### src/rtl/arc_pkg.sv
// Shared types and constants for the ARC MIPS ID/EX stage: ALU opcodes,
// forwarding source select and the registered ID/EX record.
package arc_pkg;

  localparam int ARC_DATA_W = 32;
  localparam int ARC_REG_AW = 5;

  localparam logic [3:0] ALU_AND = 4'd0;
  localparam logic [3:0] ALU_OR  = 4'd1;
  localparam logic [3:0] ALU_ADD = 4'd2;
  localparam logic [3:0] ALU_SLL = 4'd3;
  localparam logic [3:0] ALU_SRL = 4'd4;
  localparam logic [3:0] ALU_SEQ = 4'd5;
  localparam logic [3:0] ALU_SUB = 4'd6;
  localparam logic [3:0] ALU_SLT = 4'd7;
  localparam logic [3:0] ALU_NOR = 4'd12;
  localparam logic [3:0] ALU_XOR = 4'd13;

  typedef enum logic [1:0] {
    FWD_RF    = 2'd0,
    FWD_EXMEM = 2'd1,
    FWD_MEMWB = 2'd2
  } fwd_sel_e;

  // An all-zero record is a bubble: invalid, no register/memory side effects.
  typedef struct packed {
    logic                  valid;
    logic [3:0]            alu_ctrl;
    logic                  alu_src;
    logic                  reg_write;
    logic                  mem_read;
    logic                  mem_write;
    logic                  mem_to_reg;
    logic [ARC_REG_AW-1:0] wr_addr;
    logic [ARC_REG_AW-1:0] rs_addr;
    logic [ARC_REG_AW-1:0] rt_addr;
    logic [4:0]            shamt;
    logic [ARC_DATA_W-1:0] rs_val;
    logic [ARC_DATA_W-1:0] rt_val;
    logic [ARC_DATA_W-1:0] imm;
  } id_ex_t;

endpackage

### src/rtl/id_ex_stage_if.sv
// Writeback-side bypass bundle: the EX/MEM and MEM/WB register-write ports
// that the forwarding logic snoops.
interface id_ex_stage_if #(
  parameter int DATA_W = 32,
  parameter int REG_AW = 5
);
  logic              ex_we;
  logic [REG_AW-1:0] ex_dst;
  logic [DATA_W-1:0] ex_res;
  logic              mw_we;
  logic [REG_AW-1:0] mw_dst;
  logic [DATA_W-1:0] mw_res;

  modport master (output ex_we, ex_dst, ex_res, mw_we, mw_dst, mw_res);
  modport slave  (input  ex_we, ex_dst, ex_res, mw_we, mw_dst, mw_res);
endinterface

### src/rtl/id_ex_stage_fwd_unit.sv
// Per-operand forwarding select: picks the youngest in-flight writer of a
// register, never forwarding register 0.
module fwd_unit
  import arc_pkg::*;
#(
  parameter int REG_AW = 5,
  parameter int FWD_EN = 1
) (
  id_ex_stage_if.slave      wb,
  input  logic [REG_AW-1:0] i_src,
  output fwd_sel_e          o_sel
);

  // NOTE: combinational outputs get a default first so no path can infer a latch.
  always_comb begin
    o_sel = FWD_RF;
    if (FWD_EN != 0 && i_src != '0) begin
      if (wb.ex_we && wb.ex_dst == i_src)      o_sel = FWD_EXMEM;
      else if (wb.mw_we && wb.mw_dst == i_src) o_sel = FWD_MEMWB;
    end
  end

endmodule

### src/rtl/id_ex_stage.sv
// ID/EX pipeline register with EX-side operand forwarding, load-use bubble
// insertion, flush and hold.
module id_ex_stage
  import arc_pkg::*;
#(
  parameter int DATA_W = ARC_DATA_W,
  parameter int REG_AW = ARC_REG_AW,
  parameter int FWD_EN = 1
) (
  input  logic              i_clk,
  input  logic              i_rst_n,
  input  logic              i_con_IdValid,
  input  logic [DATA_W-1:0] i_data_RsVal,
  input  logic [DATA_W-1:0] i_data_RtVal,
  input  logic [DATA_W-1:0] i_data_Imm,
  input  logic [REG_AW-1:0] i_data_RsAddr,
  input  logic [REG_AW-1:0] i_data_RtAddr,
  input  logic [REG_AW-1:0] i_data_RdAddr,
  input  logic [4:0]        i_data_shamt,
  input  logic [3:0]        i_con_AluCtrl,
  input  logic              i_con_AluSrc,
  input  logic              i_con_RegDst,
  input  logic              i_con_RegWrite,
  input  logic              i_con_MemRead,
  input  logic              i_con_MemWrite,
  input  logic              i_con_MemToReg,
  input  logic              i_con_Flush,
  input  logic              i_con_Hold,
  input  logic              i_con_ExMemRegWrite,
  input  logic [REG_AW-1:0] i_data_ExMemDst,
  input  logic [DATA_W-1:0] i_data_ExMemRes,
  input  logic              i_con_MemWbRegWrite,
  input  logic [REG_AW-1:0] i_data_MemWbDst,
  input  logic [DATA_W-1:0] i_data_MemWbRes,
  output logic [DATA_W-1:0] o_data_A,
  output logic [DATA_W-1:0] o_data_B,
  output logic [3:0]        o_con_AluCtrl,
  output logic [4:0]        o_data_shamt,
  output logic [DATA_W-1:0] o_data_StoreData,
  output logic [REG_AW-1:0] o_data_WrAddr,
  output logic              o_con_RegWrite,
  output logic              o_con_MemRead,
  output logic              o_con_MemWrite,
  output logic              o_con_MemToReg,
  output logic              o_con_ExValid,
  output logic              o_con_Stall
);

  id_ex_t            ex_q, ex_d, cap;
  logic              load_use, rt_hit;
  fwd_sel_e          sel_rs, sel_rt;
  logic [DATA_W-1:0] fwd_rs, fwd_rt;

  id_ex_stage_if #(.DATA_W(DATA_W), .REG_AW(REG_AW)) u_wb ();

  assign u_wb.ex_we  = i_con_ExMemRegWrite;
  assign u_wb.ex_dst = i_data_ExMemDst;
  assign u_wb.ex_res = i_data_ExMemRes;
  assign u_wb.mw_we  = i_con_MemWbRegWrite;
  assign u_wb.mw_dst = i_data_MemWbDst;
  assign u_wb.mw_res = i_data_MemWbRes;

  // Stores read rt even with an immediate B operand, so rt always counts for them.
  assign rt_hit   = (ex_q.wr_addr == i_data_RtAddr) && (!i_con_AluSrc || i_con_MemWrite);
  assign load_use = ex_q.valid && ex_q.mem_read && (ex_q.wr_addr != '0) && i_con_IdValid &&
                    ((ex_q.wr_addr == i_data_RsAddr) || rt_hit);
  assign o_con_Stall = load_use || i_con_Hold;

  always_comb begin
    cap = '0;
    if (i_con_IdValid) begin
      cap.valid      = 1'b1;
      cap.alu_ctrl   = i_con_AluCtrl;
      cap.alu_src    = i_con_AluSrc;
      cap.reg_write  = i_con_RegWrite;
      cap.mem_read   = i_con_MemRead;
      cap.mem_write  = i_con_MemWrite;
      cap.mem_to_reg = i_con_MemToReg;
      cap.wr_addr    = i_con_RegDst ? i_data_RdAddr : i_data_RtAddr;
      cap.rs_addr    = i_data_RsAddr;
      cap.rt_addr    = i_data_RtAddr;
      cap.shamt      = i_data_shamt;
      cap.rs_val     = i_data_RsVal;
      cap.rt_val     = i_data_RtVal;
      cap.imm        = i_data_Imm;
    end
  end

  always_comb begin
    ex_d = ex_q;
    if (i_con_Flush)     ex_d = '0;
    else if (i_con_Hold) ex_d = ex_q;
    else if (load_use)   ex_d = '0;
    else                 ex_d = cap;
  end

  // NOTE: sequential state uses non-blocking assignments so every flop samples pre-edge values.
  always_ff @(posedge i_clk or negedge i_rst_n) begin
    if (!i_rst_n) ex_q <= '0;
    else          ex_q <= ex_d;
  end

  fwd_unit #(.REG_AW(REG_AW), .FWD_EN(FWD_EN)) u_fwd_rs (
    .wb    (u_wb),
    .i_src (ex_q.rs_addr),
    .o_sel (sel_rs)
  );

  fwd_unit #(.REG_AW(REG_AW), .FWD_EN(FWD_EN)) u_fwd_rt (
    .wb    (u_wb),
    .i_src (ex_q.rt_addr),
    .o_sel (sel_rt)
  );

  always_comb begin
    fwd_rs = ex_q.rs_val;
    fwd_rt = ex_q.rt_val;
    case (sel_rs)
      FWD_EXMEM: fwd_rs = u_wb.ex_res;
      FWD_MEMWB: fwd_rs = u_wb.mw_res;
      default:   fwd_rs = ex_q.rs_val;
    endcase
    case (sel_rt)
      FWD_EXMEM: fwd_rt = u_wb.ex_res;
      FWD_MEMWB: fwd_rt = u_wb.mw_res;
      default:   fwd_rt = ex_q.rt_val;
    endcase
  end

  assign o_data_A         = fwd_rs;
  assign o_data_B         = ex_q.alu_src ? ex_q.imm : fwd_rt;
  assign o_data_StoreData = fwd_rt;
  assign o_con_AluCtrl    = ex_q.alu_ctrl;
  assign o_data_shamt     = ex_q.shamt;
  assign o_data_WrAddr    = ex_q.wr_addr;
  assign o_con_RegWrite   = ex_q.reg_write;
  assign o_con_MemRead    = ex_q.mem_read;
  assign o_con_MemWrite   = ex_q.mem_write;
  assign o_con_MemToReg   = ex_q.mem_to_reg;
  assign o_con_ExValid    = ex_q.valid;

endmodule

### config.mk
export PLATFORM = asap7
export DESIGN_NAME = id_ex_stage
export DESIGN_NICKNAME = d
export VERILOG_FILES = /design/src/rtl/arc_pkg.sv /design/src/rtl/id_ex_stage_if.sv /design/src/rtl/id_ex_stage_fwd_unit.sv /design/src/rtl/id_ex_stage.sv
export SDC_FILE = /design/constraint.sdc
export NUM_CORES = 1
export LEC_CHECK = 0
export BUFFER_PORTS_ARGS = -buffer_cell BUFx4_ASAP7_75t_R
export CORE_UTILIZATION = 30
export CORNER = BC
export DETAILED_ROUTE_END_ITERATION = 8
export PLACE_DENSITY = 0.54
export SLEW_MARGIN = 20
export SYNTH_ARGS = -nofsm -noshare
export SYNTH_HDL_FRONTEND = slang
export SYNTH_SLANG_ARGS = --single-unit
### constraint.sdc
# times in ps, capacitances in fF
create_clock -name i_clk -period 505 [get_ports i_clk]
set_clock_uncertainty 20 [all_clocks]
set_input_delay 50.5 -clock i_clk [delete_from_list [all_inputs] [get_ports i_clk]]
set_output_delay 50.5 -clock i_clk [all_outputs]
set_load 0.5 [all_outputs]
* Word level (Yosys, flattened, before mapping) *
Cells that the tools add are included.

word-level totals
  memories kept = 0
  input port bits = 207
  output and inout port bits = 116
  bits in latches = 0
  logic and storage cells = 55
  memory bits (writable) = 0
  flip-flop bits (word level) = 126
  memory bits (read-only) = 0

operators by class
  magnitude comparators = 0
  reduce and logical (&&, ||, !) cells = 16
  multipliers = 0
  $add $sub $neg = 0
  divide/modulo/power cells = 0
  multiplexer cells = 14
  bitwise operators = 0
  shift-type cells = 0
  equality and inequality tests = 11

operators by type and width
  operator                                                         count
  126-bit 2-to-1 mux                                               4
  32-bit case mux with 2 select lines                              2
  32-bit 2-to-1 mux                                                1
  5-bit == test                                                    6
  5-bit nonzero test                                               3
  2-bit 2-to-1 mux                                                 6
  1-bit logical AND                                                9
  5-bit 2-to-1 mux                                                 1
  2-bit by 1-bit == test with 1-bit output, second input constant  2
  2-bit == test, second input constant                             2
  1-bit logical OR                                                 3
  2-bit != test, second input constant                             1
  1-bit logical NOT                                                1

* Depth between registers and ports, before layout *
Gate-level depths: netlist (run 1).

  depth after elaboration = 8
  depth in mapped cells = 7
  gate-level depth less buffers = 5

* Cells and area by module *
Synthesis (run 1) repeated with hierarchy kept, for this count alone.

unflattened totals
  cell total of the unflattened synthesis = 1012
  area total of the unflattened synthesis = 129.091 um^2

by module, submodules not included
  module       area each (um^2)  cells an instance  sequential area each (um^2)  times used
  id_ex_stage  124.251           972                47.764                       1
  fwd_unit     2.420             20                 0.000                        2

* Least setup slack after synthesis (run 1) *
No wires, ideal clock.

  path kind = register to output
  start point = register ex_q[107] in the netlist's numbering
  end point = output o_data_A[10]
  slack = 238.5 ps
  arrival = 196.0 ps
  required time = 434.5 ps
  stages on the path, launching flop included = 7
  buffers on the path = 1
  path through = DFFASRHQNx1 > XNOR2x2 > OR5x1 > AOI211x1 > NOR2x2 > BUFx6f > AO21x2

on the way
  cells in the longest elaborated chain, start to end = 7
  elaborated cells between the ends (all ways) = 11
  classes of those cells = eq/ne (4); mux (4); reduce/logical (3)

RTL lines
  what                                                                       line                        source
  start, declared                                                            id_ex_stage.sv:49           id_ex_t ex_q, ex_d, cap;
  start signal, assigned                                                     id_ex_stage.sv:99           if (!i_rst_n) ex_q <= '0;
  start signal, assigned                                                     id_ex_stage.sv:100          else ex_q <= ex_d;
  5-bit == test                                                              id_ex_stage_fwd_unit.sv:19  else if (wb.mw_we && wb.mw_dst == i_src) o_sel = FWD_MEMWB;
  1-bit logical AND                                                          id_ex_stage_fwd_unit.sv:19
  2-bit 2-to-1 mux                                                           id_ex_stage_fwd_unit.sv:19
  2-bit 2-to-1 mux                                                           id_ex_stage_fwd_unit.sv:18  if (wb.ex_we && wb.ex_dst == i_src) o_sel = FWD_EXMEM;
  2-bit 2-to-1 mux *                                                         id_ex_stage_fwd_unit.sv:17  if (FWD_EN != 0 && i_src != '0) begin
  2-bit == test or 2-bit by 1-bit == test with 1-bit output (tied branches)  id_ex_stage.sv:118          case (sel_rs)
  32-bit case mux with 2 select lines *                                      id_ex_stage.sv:118
  end, declared                                                              id_ex_stage.sv:35           output logic [DATA_W-1:0] o_data_A,

Every way passes the cells marked *; elsewhere a longest branch is shown, timed or not.

* Final worst setup path (run 1) *
  start point = register ex_q[101] in the netlist's numbering
  end point = output o_data_B[23]

on the way
  cells in the longest elaborated chain, start to end = 8
  elaborated cells between the ends (all ways) = 12
  classes of those cells = eq/ne (4); mux (5); reduce/logical (3)

RTL lines
  what                                                                       line                        source
  5-bit == test                                                              id_ex_stage_fwd_unit.sv:19
  1-bit logical AND                                                          id_ex_stage_fwd_unit.sv:19
  2-bit 2-to-1 mux                                                           id_ex_stage_fwd_unit.sv:19
  2-bit 2-to-1 mux                                                           id_ex_stage_fwd_unit.sv:18
  2-bit 2-to-1 mux *                                                         id_ex_stage_fwd_unit.sv:17
  2-bit == test or 2-bit by 1-bit == test with 1-bit output (tied branches)  id_ex_stage.sv:123          case (sel_rt)
  32-bit case mux with 2 select lines *                                      id_ex_stage.sv:123
  32-bit 2-to-1 mux *                                                        id_ex_stage.sv:131          assign o_data_B = ex_q.alu_src ? ex_q.imm : fwd_rt;
  end, declared                                                              id_ex_stage.sv:36           output logic [DATA_W-1:0] o_data_B,

Marked as above.

==> results of run 1 <==
cell usage in the layout, fill, tap and decap left out, types with 11 or more instances in the layout:
cell type and n:
AND3x1_ASAP7_75t_R 33, BUFx4_ASAP7_75t_R 323, AO211x2_ASAP7_75t_R 32, BUFx10_ASAP7_75t_R 16, AND2x2_ASAP7_75t_R 42, AO21x2_ASAP7_75t_R 27, TIEHIx1_ASAP7_75t_R 126, AO32x1_ASAP7_75t_R 158
XOR2x2_ASAP7_75t_R 13, DFFASRHQNx1_ASAP7_75t_R 126, OR3x1_ASAP7_75t_R 64, INVx1_ASAP7_75t_R 132, BUFx2_ASAP7_75t_R 248, AO21x1_ASAP7_75t_R 11, AO22x1_ASAP7_75t_R 32
critical path, delay by kind of cell (launching register included):
family	cells	cell delay, ps
flip-flops	1	59
AO/OA/AOI/OAI	2	62
buffers and inverters	1	19
XOR/XNOR	1	22
AND/OR/NAND/NOR	2	162
synth_stat cells (all sizes together):
| master | instances |
|---|---|
| AND3 | 33 |
| OAI21 | 1 |
| TIEHI | 1 |
| OR2 | 1 |
| AO21 | 38 |
| OR4 | 1 |
| AOI21 | 1 |
| NAND2 | 3 |
| INV | 132 |
| XNOR2 | 9 |
| AOI211 | 2 |
| NOR2 | 3 |
| OR5 | 1 |
| XOR2 | 20 |
| AND5 | 5 |
| AO211 | 32 |
| OR3 | 65 |
| AOI22 | 1 |
| DFFASRHQN | 126 |
| AO32 | 158 |
| BUF | 89 |
| AO22 | 32 |
| AND4 | 4 |
| OA21 | 3 |
| AND2 | 42 |
sequential cells by signal (all words and copies together) (netlist names):
register and count:
o_con_ExValid 1, o_con_MemRead 1, o_con_AluCtrl 4, o_con_RegWrite 1, ex_q 107, o_con_MemToReg 1, o_data_shamt 5, o_data_WrAddr 5
o_con_MemWrite 1
final cells by class:
| cell class | count | area (um^2) | area share, % |
|---|---|---|---|
| Tap cell | 144 | 4.199 | 2.405 |
| Sequential cell | 126 | 47.76 | 27.35 |
| Multi-Input combinational cell | 455 | 54.03 | 30.94 |
| Clock inverter | 2 | 0.1458 | 0.08349 |
| Clock buffer | 29 | 5.409 | 3.098 |
| Timing Repair Buffer | 577 | 51.79 | 29.66 |
| Inverter | 132 | 5.774 | 3.306 |
| Tie cell | 126 | 5.511 | 3.156 |
routing by layer:
metal	global-route usage (%)	wire, um	share of wire, %
M2	22.62	1500	36
M5	3.244	189	4.5
M3	21.75	1993	48
M4	4.687	484	12
M7	0	0	0
M6	0	0	0
logic make-up after synthesis:
| kind of cell | synth area share (%) |
|---|---|
| xor gates and xnor gates | 4.170 |
| AOI/OAI and AO/OA | 30.29 |
| other | 0.03802 |
| and+or+nand+nor | 12.51 |
| DFF | 41.52 |
| buffers and inverters | 11.47 |
power by group:
part	switching, uW	internal [uW]	total [uW]
logic	102	156	258
clock network	155	296	451
registers	6.83	246	253
total	263	698	961
worst min-delay path by stage:
stage	start	slack, ps	cells after the start	end
after floorplan	i_rst_n	14	0	ex_q[0]$_DFFE_PN0P_
after global placement	ex_q[21]$_DFFE_PN0P_	26	2	ex_q[21]$_DFFE_PN0P_
after detailed placement	ex_q[24]$_DFFE_PN0P_	26	2	ex_q[24]$_DFFE_PN0P_
after CTS	i_con_Flush	3	4	o_con_ExValid$_DFFE_PN0P_
after global routing	i_con_Flush	4	4	o_con_ExValid$_DFFE_PN0P_
final	i_rst_n	-3	2	o_con_RegWrite$_DFFE_PN0P_
stage by stage:
| stage | utilization [%] | hold slack (ps) | setup WS (ps) |
|---|---|---|---|
| floorplan | - | 13.60 | 238.5 |
| detailed placement | 39.81 | 25.78 | 91.83 |
| global placement | 39.81 | 25.54 | 93.33 |
| finish | 45.95 | -2.550 | 23.29 |
| CTS | 45.95 | 2.710 | 28.17 |
| global route | 45.95 | 4.100 | 14.22 |
==> run_summary.xml, run 1 <==
<?xml version="1.0" encoding="UTF-8"?>
<metrics>
  <group name="die">
    <metric name="io-pin-count" unit="">323</metric>
    <metric name="number_of_cell_rows" unit="">72</metric>
    <metric name="floorplan.die_area" unit="um^2">465.7</metric>
    <metric name="dieHeight" unit="um">21.58</metric>
    <metric name="die-width" unit="um">21.58</metric>
    <metric name="floorplan.initialDensity" unit="%">30.27</metric>
    <metric name="core_area" unit="um^2">380.0</metric>
  </group>
  <group name="setup_path">
    <metric name="master_of_the_slowest_instance_on_the_critical_path" unit="">NOR2x2_ASAP7_75t_R</metric>
    <metric name="cp.required" unit="ps">435</metric>
    <metric name="timing.critical_path.to_type" unit="">output port</metric>
    <metric name="timing_worst_setup_path_type" unit="">reg2out</metric>
    <metric name="timing.critical_path.fanout_max" unit="">33</metric>
    <metric name="cp-startpoint" unit="">ex_q[101]$_DFFE_PN0P_</metric>
    <metric name="setup.worst_path.start_class" unit="">register</metric>
    <metric name="internal_reg_to_reg_setup_slack" unit="ps">216</metric>
    <metric name="critical_path.reg2reg.startpoint" unit="">o_data_WrAddr[2]$_DFFE_PN0P_</metric>
    <metric name="r2r.worst_path.cells" unit="">6</metric>
    <metric name="worstPathCellList" unit="">XNOR2x1 &gt; OR4x2 &gt; NOR2x2 &gt; AO211x2 &gt; AO32x1 &gt; BUFx4</metric>
    <metric name="delay_of_the_slowest_cell_on_the_worst_path" unit="ps">88</metric>
    <metric name="cp-endpoint" unit="">o_data_B[23]</metric>
    <metric name="critical_path.reg2reg.endpoint" unit="">ex_q[56]$_DFFE_PN0P_</metric>
    <metric name="cp.arrival" unit="ps">411</metric>
  </group>
  <group name="logic_synthesis">
    <metric name="syn-mean-instance-area" unit="um^2">0.1433</metric>
    <metric name="cell_count_after_synthesis" unit="">803</metric>
    <metric name="post-synth-top-area-fraction" unit="%">41.52</metric>
    <metric name="synth_top_cell_by_area" unit="">DFFASRHQNx1_ASAP7_75t_R</metric>
    <metric name="postSynthRegisterBits" unit="">126</metric>
    <metric name="post_synth_main_area_contributors" unit="">DFFASRHQNx1_ASAP7_75t_R (42%), AO32x1_ASAP7_75t_R (16%), AO211x2_ASAP7_75t_R (6.5%)</metric>
    <metric name="post_synth_instance_area" unit="um^2">115.0</metric>
    <metric name="yosysUniqueCellTypes" unit="">34</metric>
    <metric name="ys_seq_area_share" unit="%">41.52</metric>
    <metric name="yosysWarningCount" unit="">1</metric>
  </group>
  <group name="sta">
    <metric name="finalHoldViolCount" unit="">2</metric>
    <metric name="hold_ws" unit="ps">-2.550</metric>
    <metric name="setup_viol" unit="">0</metric>
    <metric name="achievable-frequency" unit="GHz">2.076</metric>
    <metric name="setup_repair_after_global_routing_missed_its_margin" unit="">no</metric>
    <metric name="timing_max_transition_violations_final" unit="">0</metric>
    <metric name="final_period_minus_worst_setup_slack" unit="ps">481.7</metric>
    <metric name="layout_worst_path_cycle_share" unit="%">95.39</metric>
    <metric name="tightestPinTransition" unit="ps">262.1</metric>
    <metric name="finalSetupTns" unit="ps">0</metric>
    <metric name="timing.max_slew.rel_slack" unit="%">18.08</metric>
  </group>
  <group name="detailed_routing">
    <metric name="detail_route.vias_per_cell" unit="">7.228</metric>
    <metric name="route.detailed.drc" unit="">0</metric>
    <metric name="detail_route.wirelength" unit="um">4168</metric>
    <metric name="dr_total_vias" unit="">11500</metric>
    <metric name="dr.pass1.iters" unit="">4</metric>
    <metric name="detail_route.wl_per_cell" unit="um">2.620</metric>
    <metric name="drt_iter0_markers" unit="">216</metric>
    <metric name="postRouteAntennaNets" unit="">0</metric>
  </group>
  <group name="clocking">
    <metric name="worst_skew_late_latency" unit="ps">63</metric>
    <metric name="clkTransAtPathRegs" unit="ps">11</metric>
    <metric name="post-cts-setup-buffer-count" unit="">0</metric>
    <metric name="h-tree-depth" unit="">4</metric>
    <metric name="cts-buffers-inserted" unit="">17</metric>
    <metric name="cts.root.buffer_cell" unit="">BUFx4_ASAP7_75t_R</metric>
    <metric name="clock_sink_count" unit="">126</metric>
    <metric name="post_cts_hold_buffer_count" unit="">244</metric>
    <metric name="cts_tree" unit="">done</metric>
    <metric name="post_cts_resized" unit="">0</metric>
    <metric name="cts_max_path_buffers" unit="">2</metric>
  </group>
  <group name="final_layout">
    <metric name="final_layout_size_suffix_gt1_share" unit="%">50.93</metric>
    <metric name="num-fill-cells" unit="">2010</metric>
    <metric name="finalNetCount" unit="">1642</metric>
    <metric name="finish.instance_area" unit="um^2">174.6</metric>
    <metric name="synth_to_final_area_change" unit="%">51.80</metric>
    <metric name="diodes" unit="">0</metric>
    <metric name="layoutNonFillerInstCount" unit="">1591</metric>
  </group>
  <group name="placement">
    <metric name="hpwlAfterDp" unit="um">2773</metric>
    <metric name="placed_cells_incl_taps" unit="">1316</metric>
    <metric name="gp_routability_congestion" unit="">0.5649</metric>
    <metric name="portBuffers" unit="">322</metric>
    <metric name="placed_cell_area" unit="um^2">151.3</metric>
  </group>
  <group name="grt">
    <metric name="grtUsageTotal" unit="%">10.68</metric>
    <metric name="globalRouteOverflowTotal" unit="">0</metric>
    <metric name="grt_max_degree" unit="">96</metric>
    <metric name="global_route_wire_length_before_repair" unit="um">6075</metric>
    <metric name="first_global_vias" unit="">10909</metric>
  </group>
  <group name="power_and_ir_drop">
    <metric name="leakagePower" unit="uW">0.09607</metric>
    <metric name="power.density_cell_area" unit="nW/um^2">5505</metric>
    <metric name="vdd.ir_drop.worst" unit="mV">2.403</metric>
    <metric name="totalPowerFinal" unit="uW">961.4</metric>
  </group>
  <group name="worst_hold_path">
    <metric name="hold_path.class" unit="">in2async</metric>
  </group>
  <group name="run">
    <metric name="cap_viol_max_count" unit="">0</metric>
  </group>
  <group name="run_status">
    <metric name="violations_in_the_final_reports" unit="">negative hold slack</metric>
    <metric name="run_status" unit="">complete, but fails checks</metric>
  </group>
</metrics>
(Power assumes the default switching activity.)
==> run 2, diff against run 1 <==
==> constraint.sdc (replaced) <==
# times in ps, capacitances in fF
create_clock -name i_clk -period 599 [get_ports i_clk]
set_clock_uncertainty 20 [all_clocks]
set_input_delay 59.9 -clock i_clk [delete_from_list [all_inputs] [get_ports i_clk]]
set_output_delay 59.9 -clock i_clk [all_outputs]
set_load 0.5 [all_outputs]
==> run 2 against run 1 <==
  * The run now ends clean
  * Worst hold slack better by 9.6 ps
  * Clock power shrank 16%
  * Largest power group unchanged
  * Design area is 5.2% lower
  * Via count fell by 6.6%
  * Final cell count shrank 7.8%
  * Sequential power is 15% lower
  * Global-route usage down 0.27 points
==> run_summary.xml, run 2 (synthesized netlist as in run 1, its figures left out) <==
<?xml version="1.0" encoding="UTF-8"?>
<metrics>
  <group name="run_status">
    <metric name="run_status" unit="">finished, final reports clean</metric>
  </group>
  <group name="die">
    <metric name="io-pin-count" unit="">323</metric>
    <metric name="number_of_cell_rows" unit="">72</metric>
    <metric name="dieHeight" unit="um">21.58</metric>
    <metric name="core_area" unit="um^2">380.0</metric>
    <metric name="floorplan.die_area" unit="um^2">465.7</metric>
    <metric name="die-width" unit="um">21.58</metric>
    <metric name="floorplan.initialDensity" unit="%">30.27</metric>
  </group>
  <group name="clocking">
    <metric name="h-tree-depth" unit="">4</metric>
    <metric name="cts_tree" unit="">done</metric>
    <metric name="cts_max_path_buffers" unit="">2</metric>
    <metric name="clock_sink_count" unit="">126</metric>
    <metric name="cts.root.buffer_cell" unit="">BUFx4_ASAP7_75t_R</metric>
    <metric name="clkTransAtPathRegs" unit="ps">13</metric>
    <metric name="post_cts_resized" unit="">0</metric>
    <metric name="worst_skew_late_latency" unit="ps">62</metric>
    <metric name="cts-buffers-inserted" unit="">17</metric>
  </group>
  <group name="grt">
    <metric name="grtUsageTotal" unit="%">10.41</metric>
    <metric name="grt_max_degree" unit="">90</metric>
    <metric name="globalRouteOverflowTotal" unit="">0</metric>
    <metric name="global_route_wire_length_before_repair" unit="um">5954</metric>
    <metric name="first_global_vias" unit="">10465</metric>
  </group>
  <group name="power_and_ir_drop">
    <metric name="vdd.ir_drop.worst" unit="mV">1.979</metric>
    <metric name="leakagePower" unit="uW">0.09056</metric>
    <metric name="power.density_cell_area" unit="nW/um^2">4779</metric>
  </group>
  <group name="detailed_routing">
    <metric name="detail_route.wirelength" unit="um">4045</metric>
    <metric name="route.detailed.drc" unit="">0</metric>
    <metric name="drt_iter0_markers" unit="">270</metric>
    <metric name="detail_route.vias_per_cell" unit="">7.324</metric>
    <metric name="dr.pass1.iters" unit="">4</metric>
    <metric name="dr_total_vias" unit="">10745</metric>
    <metric name="postRouteAntennaNets" unit="">0</metric>
    <metric name="detail_route.wl_per_cell" unit="um">2.757</metric>
  </group>
  <group name="placement">
    <metric name="placed_cell_area" unit="um^2">151.1</metric>
    <metric name="portBuffers" unit="">322</metric>
    <metric name="gp_routability_congestion" unit="">0.5876</metric>
    <metric name="detailedPlace.worstSlack" unit="ps">154.6</metric>
    <metric name="hpwlAfterDp" unit="um">2760</metric>
  </group>
  <group name="sta">
    <metric name="setup_viol" unit="">0</metric>
    <metric name="finalHoldViolCount" unit="">0</metric>
    <metric name="setup_repair_after_global_routing_missed_its_margin" unit="">no</metric>
    <metric name="final_period_minus_worst_setup_slack" unit="ps">492.1</metric>
    <metric name="finalSetupTns" unit="ps">0</metric>
    <metric name="layout_worst_path_cycle_share" unit="%">82.15</metric>
    <metric name="timing_max_transition_violations_final" unit="">0</metric>
    <metric name="achievable-frequency" unit="GHz">2.032</metric>
    <metric name="postLayoutSetupSlackWorst" unit="ps">106.9</metric>
    <metric name="tightestPinTransition" unit="ps">238.8</metric>
    <metric name="timing.max_slew.rel_slack" unit="%">25.38</metric>
  </group>
  <group name="final_layout">
    <metric name="layout.cells.most_common" unit="">BUFx4_ASAP7_75t_R</metric>
    <metric name="finish.instance_area" unit="um^2">165.6</metric>
    <metric name="finalNetCount" unit="">1518</metric>
    <metric name="largest-register" unit="">ex_q</metric>
    <metric name="largest_register_ff_count" unit="">107</metric>
    <metric name="synth_to_final_area_change" unit="%">43.98</metric>
    <metric name="diodes" unit="">0</metric>
    <metric name="most-common-layout-cells" unit="">BUFx4_ASAP7_75t_R (323), AO32x1_ASAP7_75t_R (158), INVx1_ASAP7_75t_R (132)</metric>
    <metric name="final_layout_size_suffix_gt1_share" unit="%">46.33</metric>
  </group>
  <group name="setup_path">
    <metric name="r2r.worst_path.cells" unit="">2</metric>
    <metric name="worstPathCellList" unit="">XNOR2x1 &gt; OR4x2 &gt; NOR2x2 &gt; AO211x2 &gt; AO32x1 &gt; BUFx4</metric>
    <metric name="setup.worst_path.start_class" unit="">register</metric>
    <metric name="critical_path.reg2reg.startpoint" unit="">ex_q[120]$_DFFE_PN0P_</metric>
    <metric name="cp.arrival" unit="ps">412</metric>
    <metric name="critical_path.reg2reg.endpoint" unit="">ex_q[120]$_DFFE_PN0P_</metric>
    <metric name="internal_reg_to_reg_setup_slack" unit="ps">276</metric>
    <metric name="cp.required" unit="ps">519</metric>
    <metric name="timing.critical_path.to_type" unit="">output port</metric>
    <metric name="master_of_the_slowest_instance_on_the_critical_path" unit="">NOR2x2_ASAP7_75t_R</metric>
    <metric name="delay_of_the_slowest_cell_on_the_worst_path" unit="ps">79</metric>
    <metric name="timing.critical_path.fanout_max" unit="">33</metric>
    <metric name="timing_worst_setup_path_type" unit="">reg2out</metric>
  </group>
  <group name="worst_hold_path">
    <metric name="hold_path.class" unit="">in2reg</metric>
    <metric name="timing.hold.worst_path_depth" unit="">3</metric>
    <metric name="worst_hold_path.endpoint" unit="">ex_q[10]$_DFFE_PN0P_</metric>
    <metric name="worstHoldStart" unit="">i_data_Imm[10]</metric>
  </group>
  <group name="run">
    <metric name="cap_viol_max_count" unit="">0</metric>
  </group>
</metrics>
==> run 2: cell count changes in the layout (fill, tap and decap cells not counted) <==
cell / before / now
BUFx12_ASAP7_75t_R: 6 / 5
BUFx2_ASAP7_75t_R: 248 / 126
BUFx3_ASAP7_75t_R: 8 / 5
BUFx6f_ASAP7_75t_R: 3 / 2
BUFx8_ASAP7_75t_R: 2 / 5
INVx3_ASAP7_75t_R: 2 / 1
INVx4_ASAP7_75t_R: 0 / 1
==> run 2: area by class of cell <==
cell class                 count  area [um^2]
timing repair buffer         453        42.79
tap                          144        4.199
inverter                     132        5.774
clock buffer                  29        5.395
sequential                   126        47.76
tie                          126        5.511
fill                        1988        214.4
multi-input combinational    455        54.03
clock inverter                 2       0.1604
==> run 2: what timing repair did <==
item                      4_1_cts  5_1_grt
hold buffers                  122        1
setup buffers                   0        0
hold endpoints to repair      121        5
==> run 2: through the flow <==
step	std cells	utilization (%)	power, uW	hold slack [ps]
after floorplan	928	-	306.0	23.00
after detailed placement	1313	39.76	398.8	25.76
after global placement	1312	39.70	398.1	25.52
final	1467	43.59	791.5	7.012
after CTS	1466	43.57	797.8	1.936
after global routing	1467	43.59	817.8	1.982
==> run 2: per-layer routing <==
metal	global-route usage [%]	vias to the layer above	wire length, um
M1	-	3853	-
M2	22.91	5892	1483
M3	20.42	797	1885
M4	4.257	203	467
M5	3.569	0	208
M6	0	0	0
M7	0	-	0
==> run 2: worst max path at each step <==
stage	slack (ps)	end	cells past startpoint	start
3_3_place_gp	157	o_data_A[12]	7	i_data_ExMemDst[3]
6_report	107	o_data_B[7]	6	ex_q[101]$_DFFE_PN0P_
2_1_floorplan	319	o_data_A[10]	6	i_data_MemWbDst[1]
3_5_place_dp	155	o_data_A[12]	7	i_data_ExMemDst[3]
4_1_cts	107	o_data_A[12]	6	ex_q[109]$_DFFE_PN0P_
5_1_grt	94	o_data_B[5]	6	ex_q[101]$_DFFE_PN0P_
==> run 2: where the power goes <==
group	total [uW]	switching, uW	leakage [uW]	internal, uW
sequential	214	6.86	0.0130	207
clock	378	131	0.00513	248
combinational	199	79.8	0.0725	119
==> run 2: critical path: cells and delay by family (launching register included) <==
| kind | cells | cell delay (ps) |
|---|---|---|
| simple gates | 2 | 153 |
| compound gates | 2 | 65 |
| buf+inv | 1 | 19 |
| xor+xnor | 1 | 22 |
| flops | 1 | 59 |
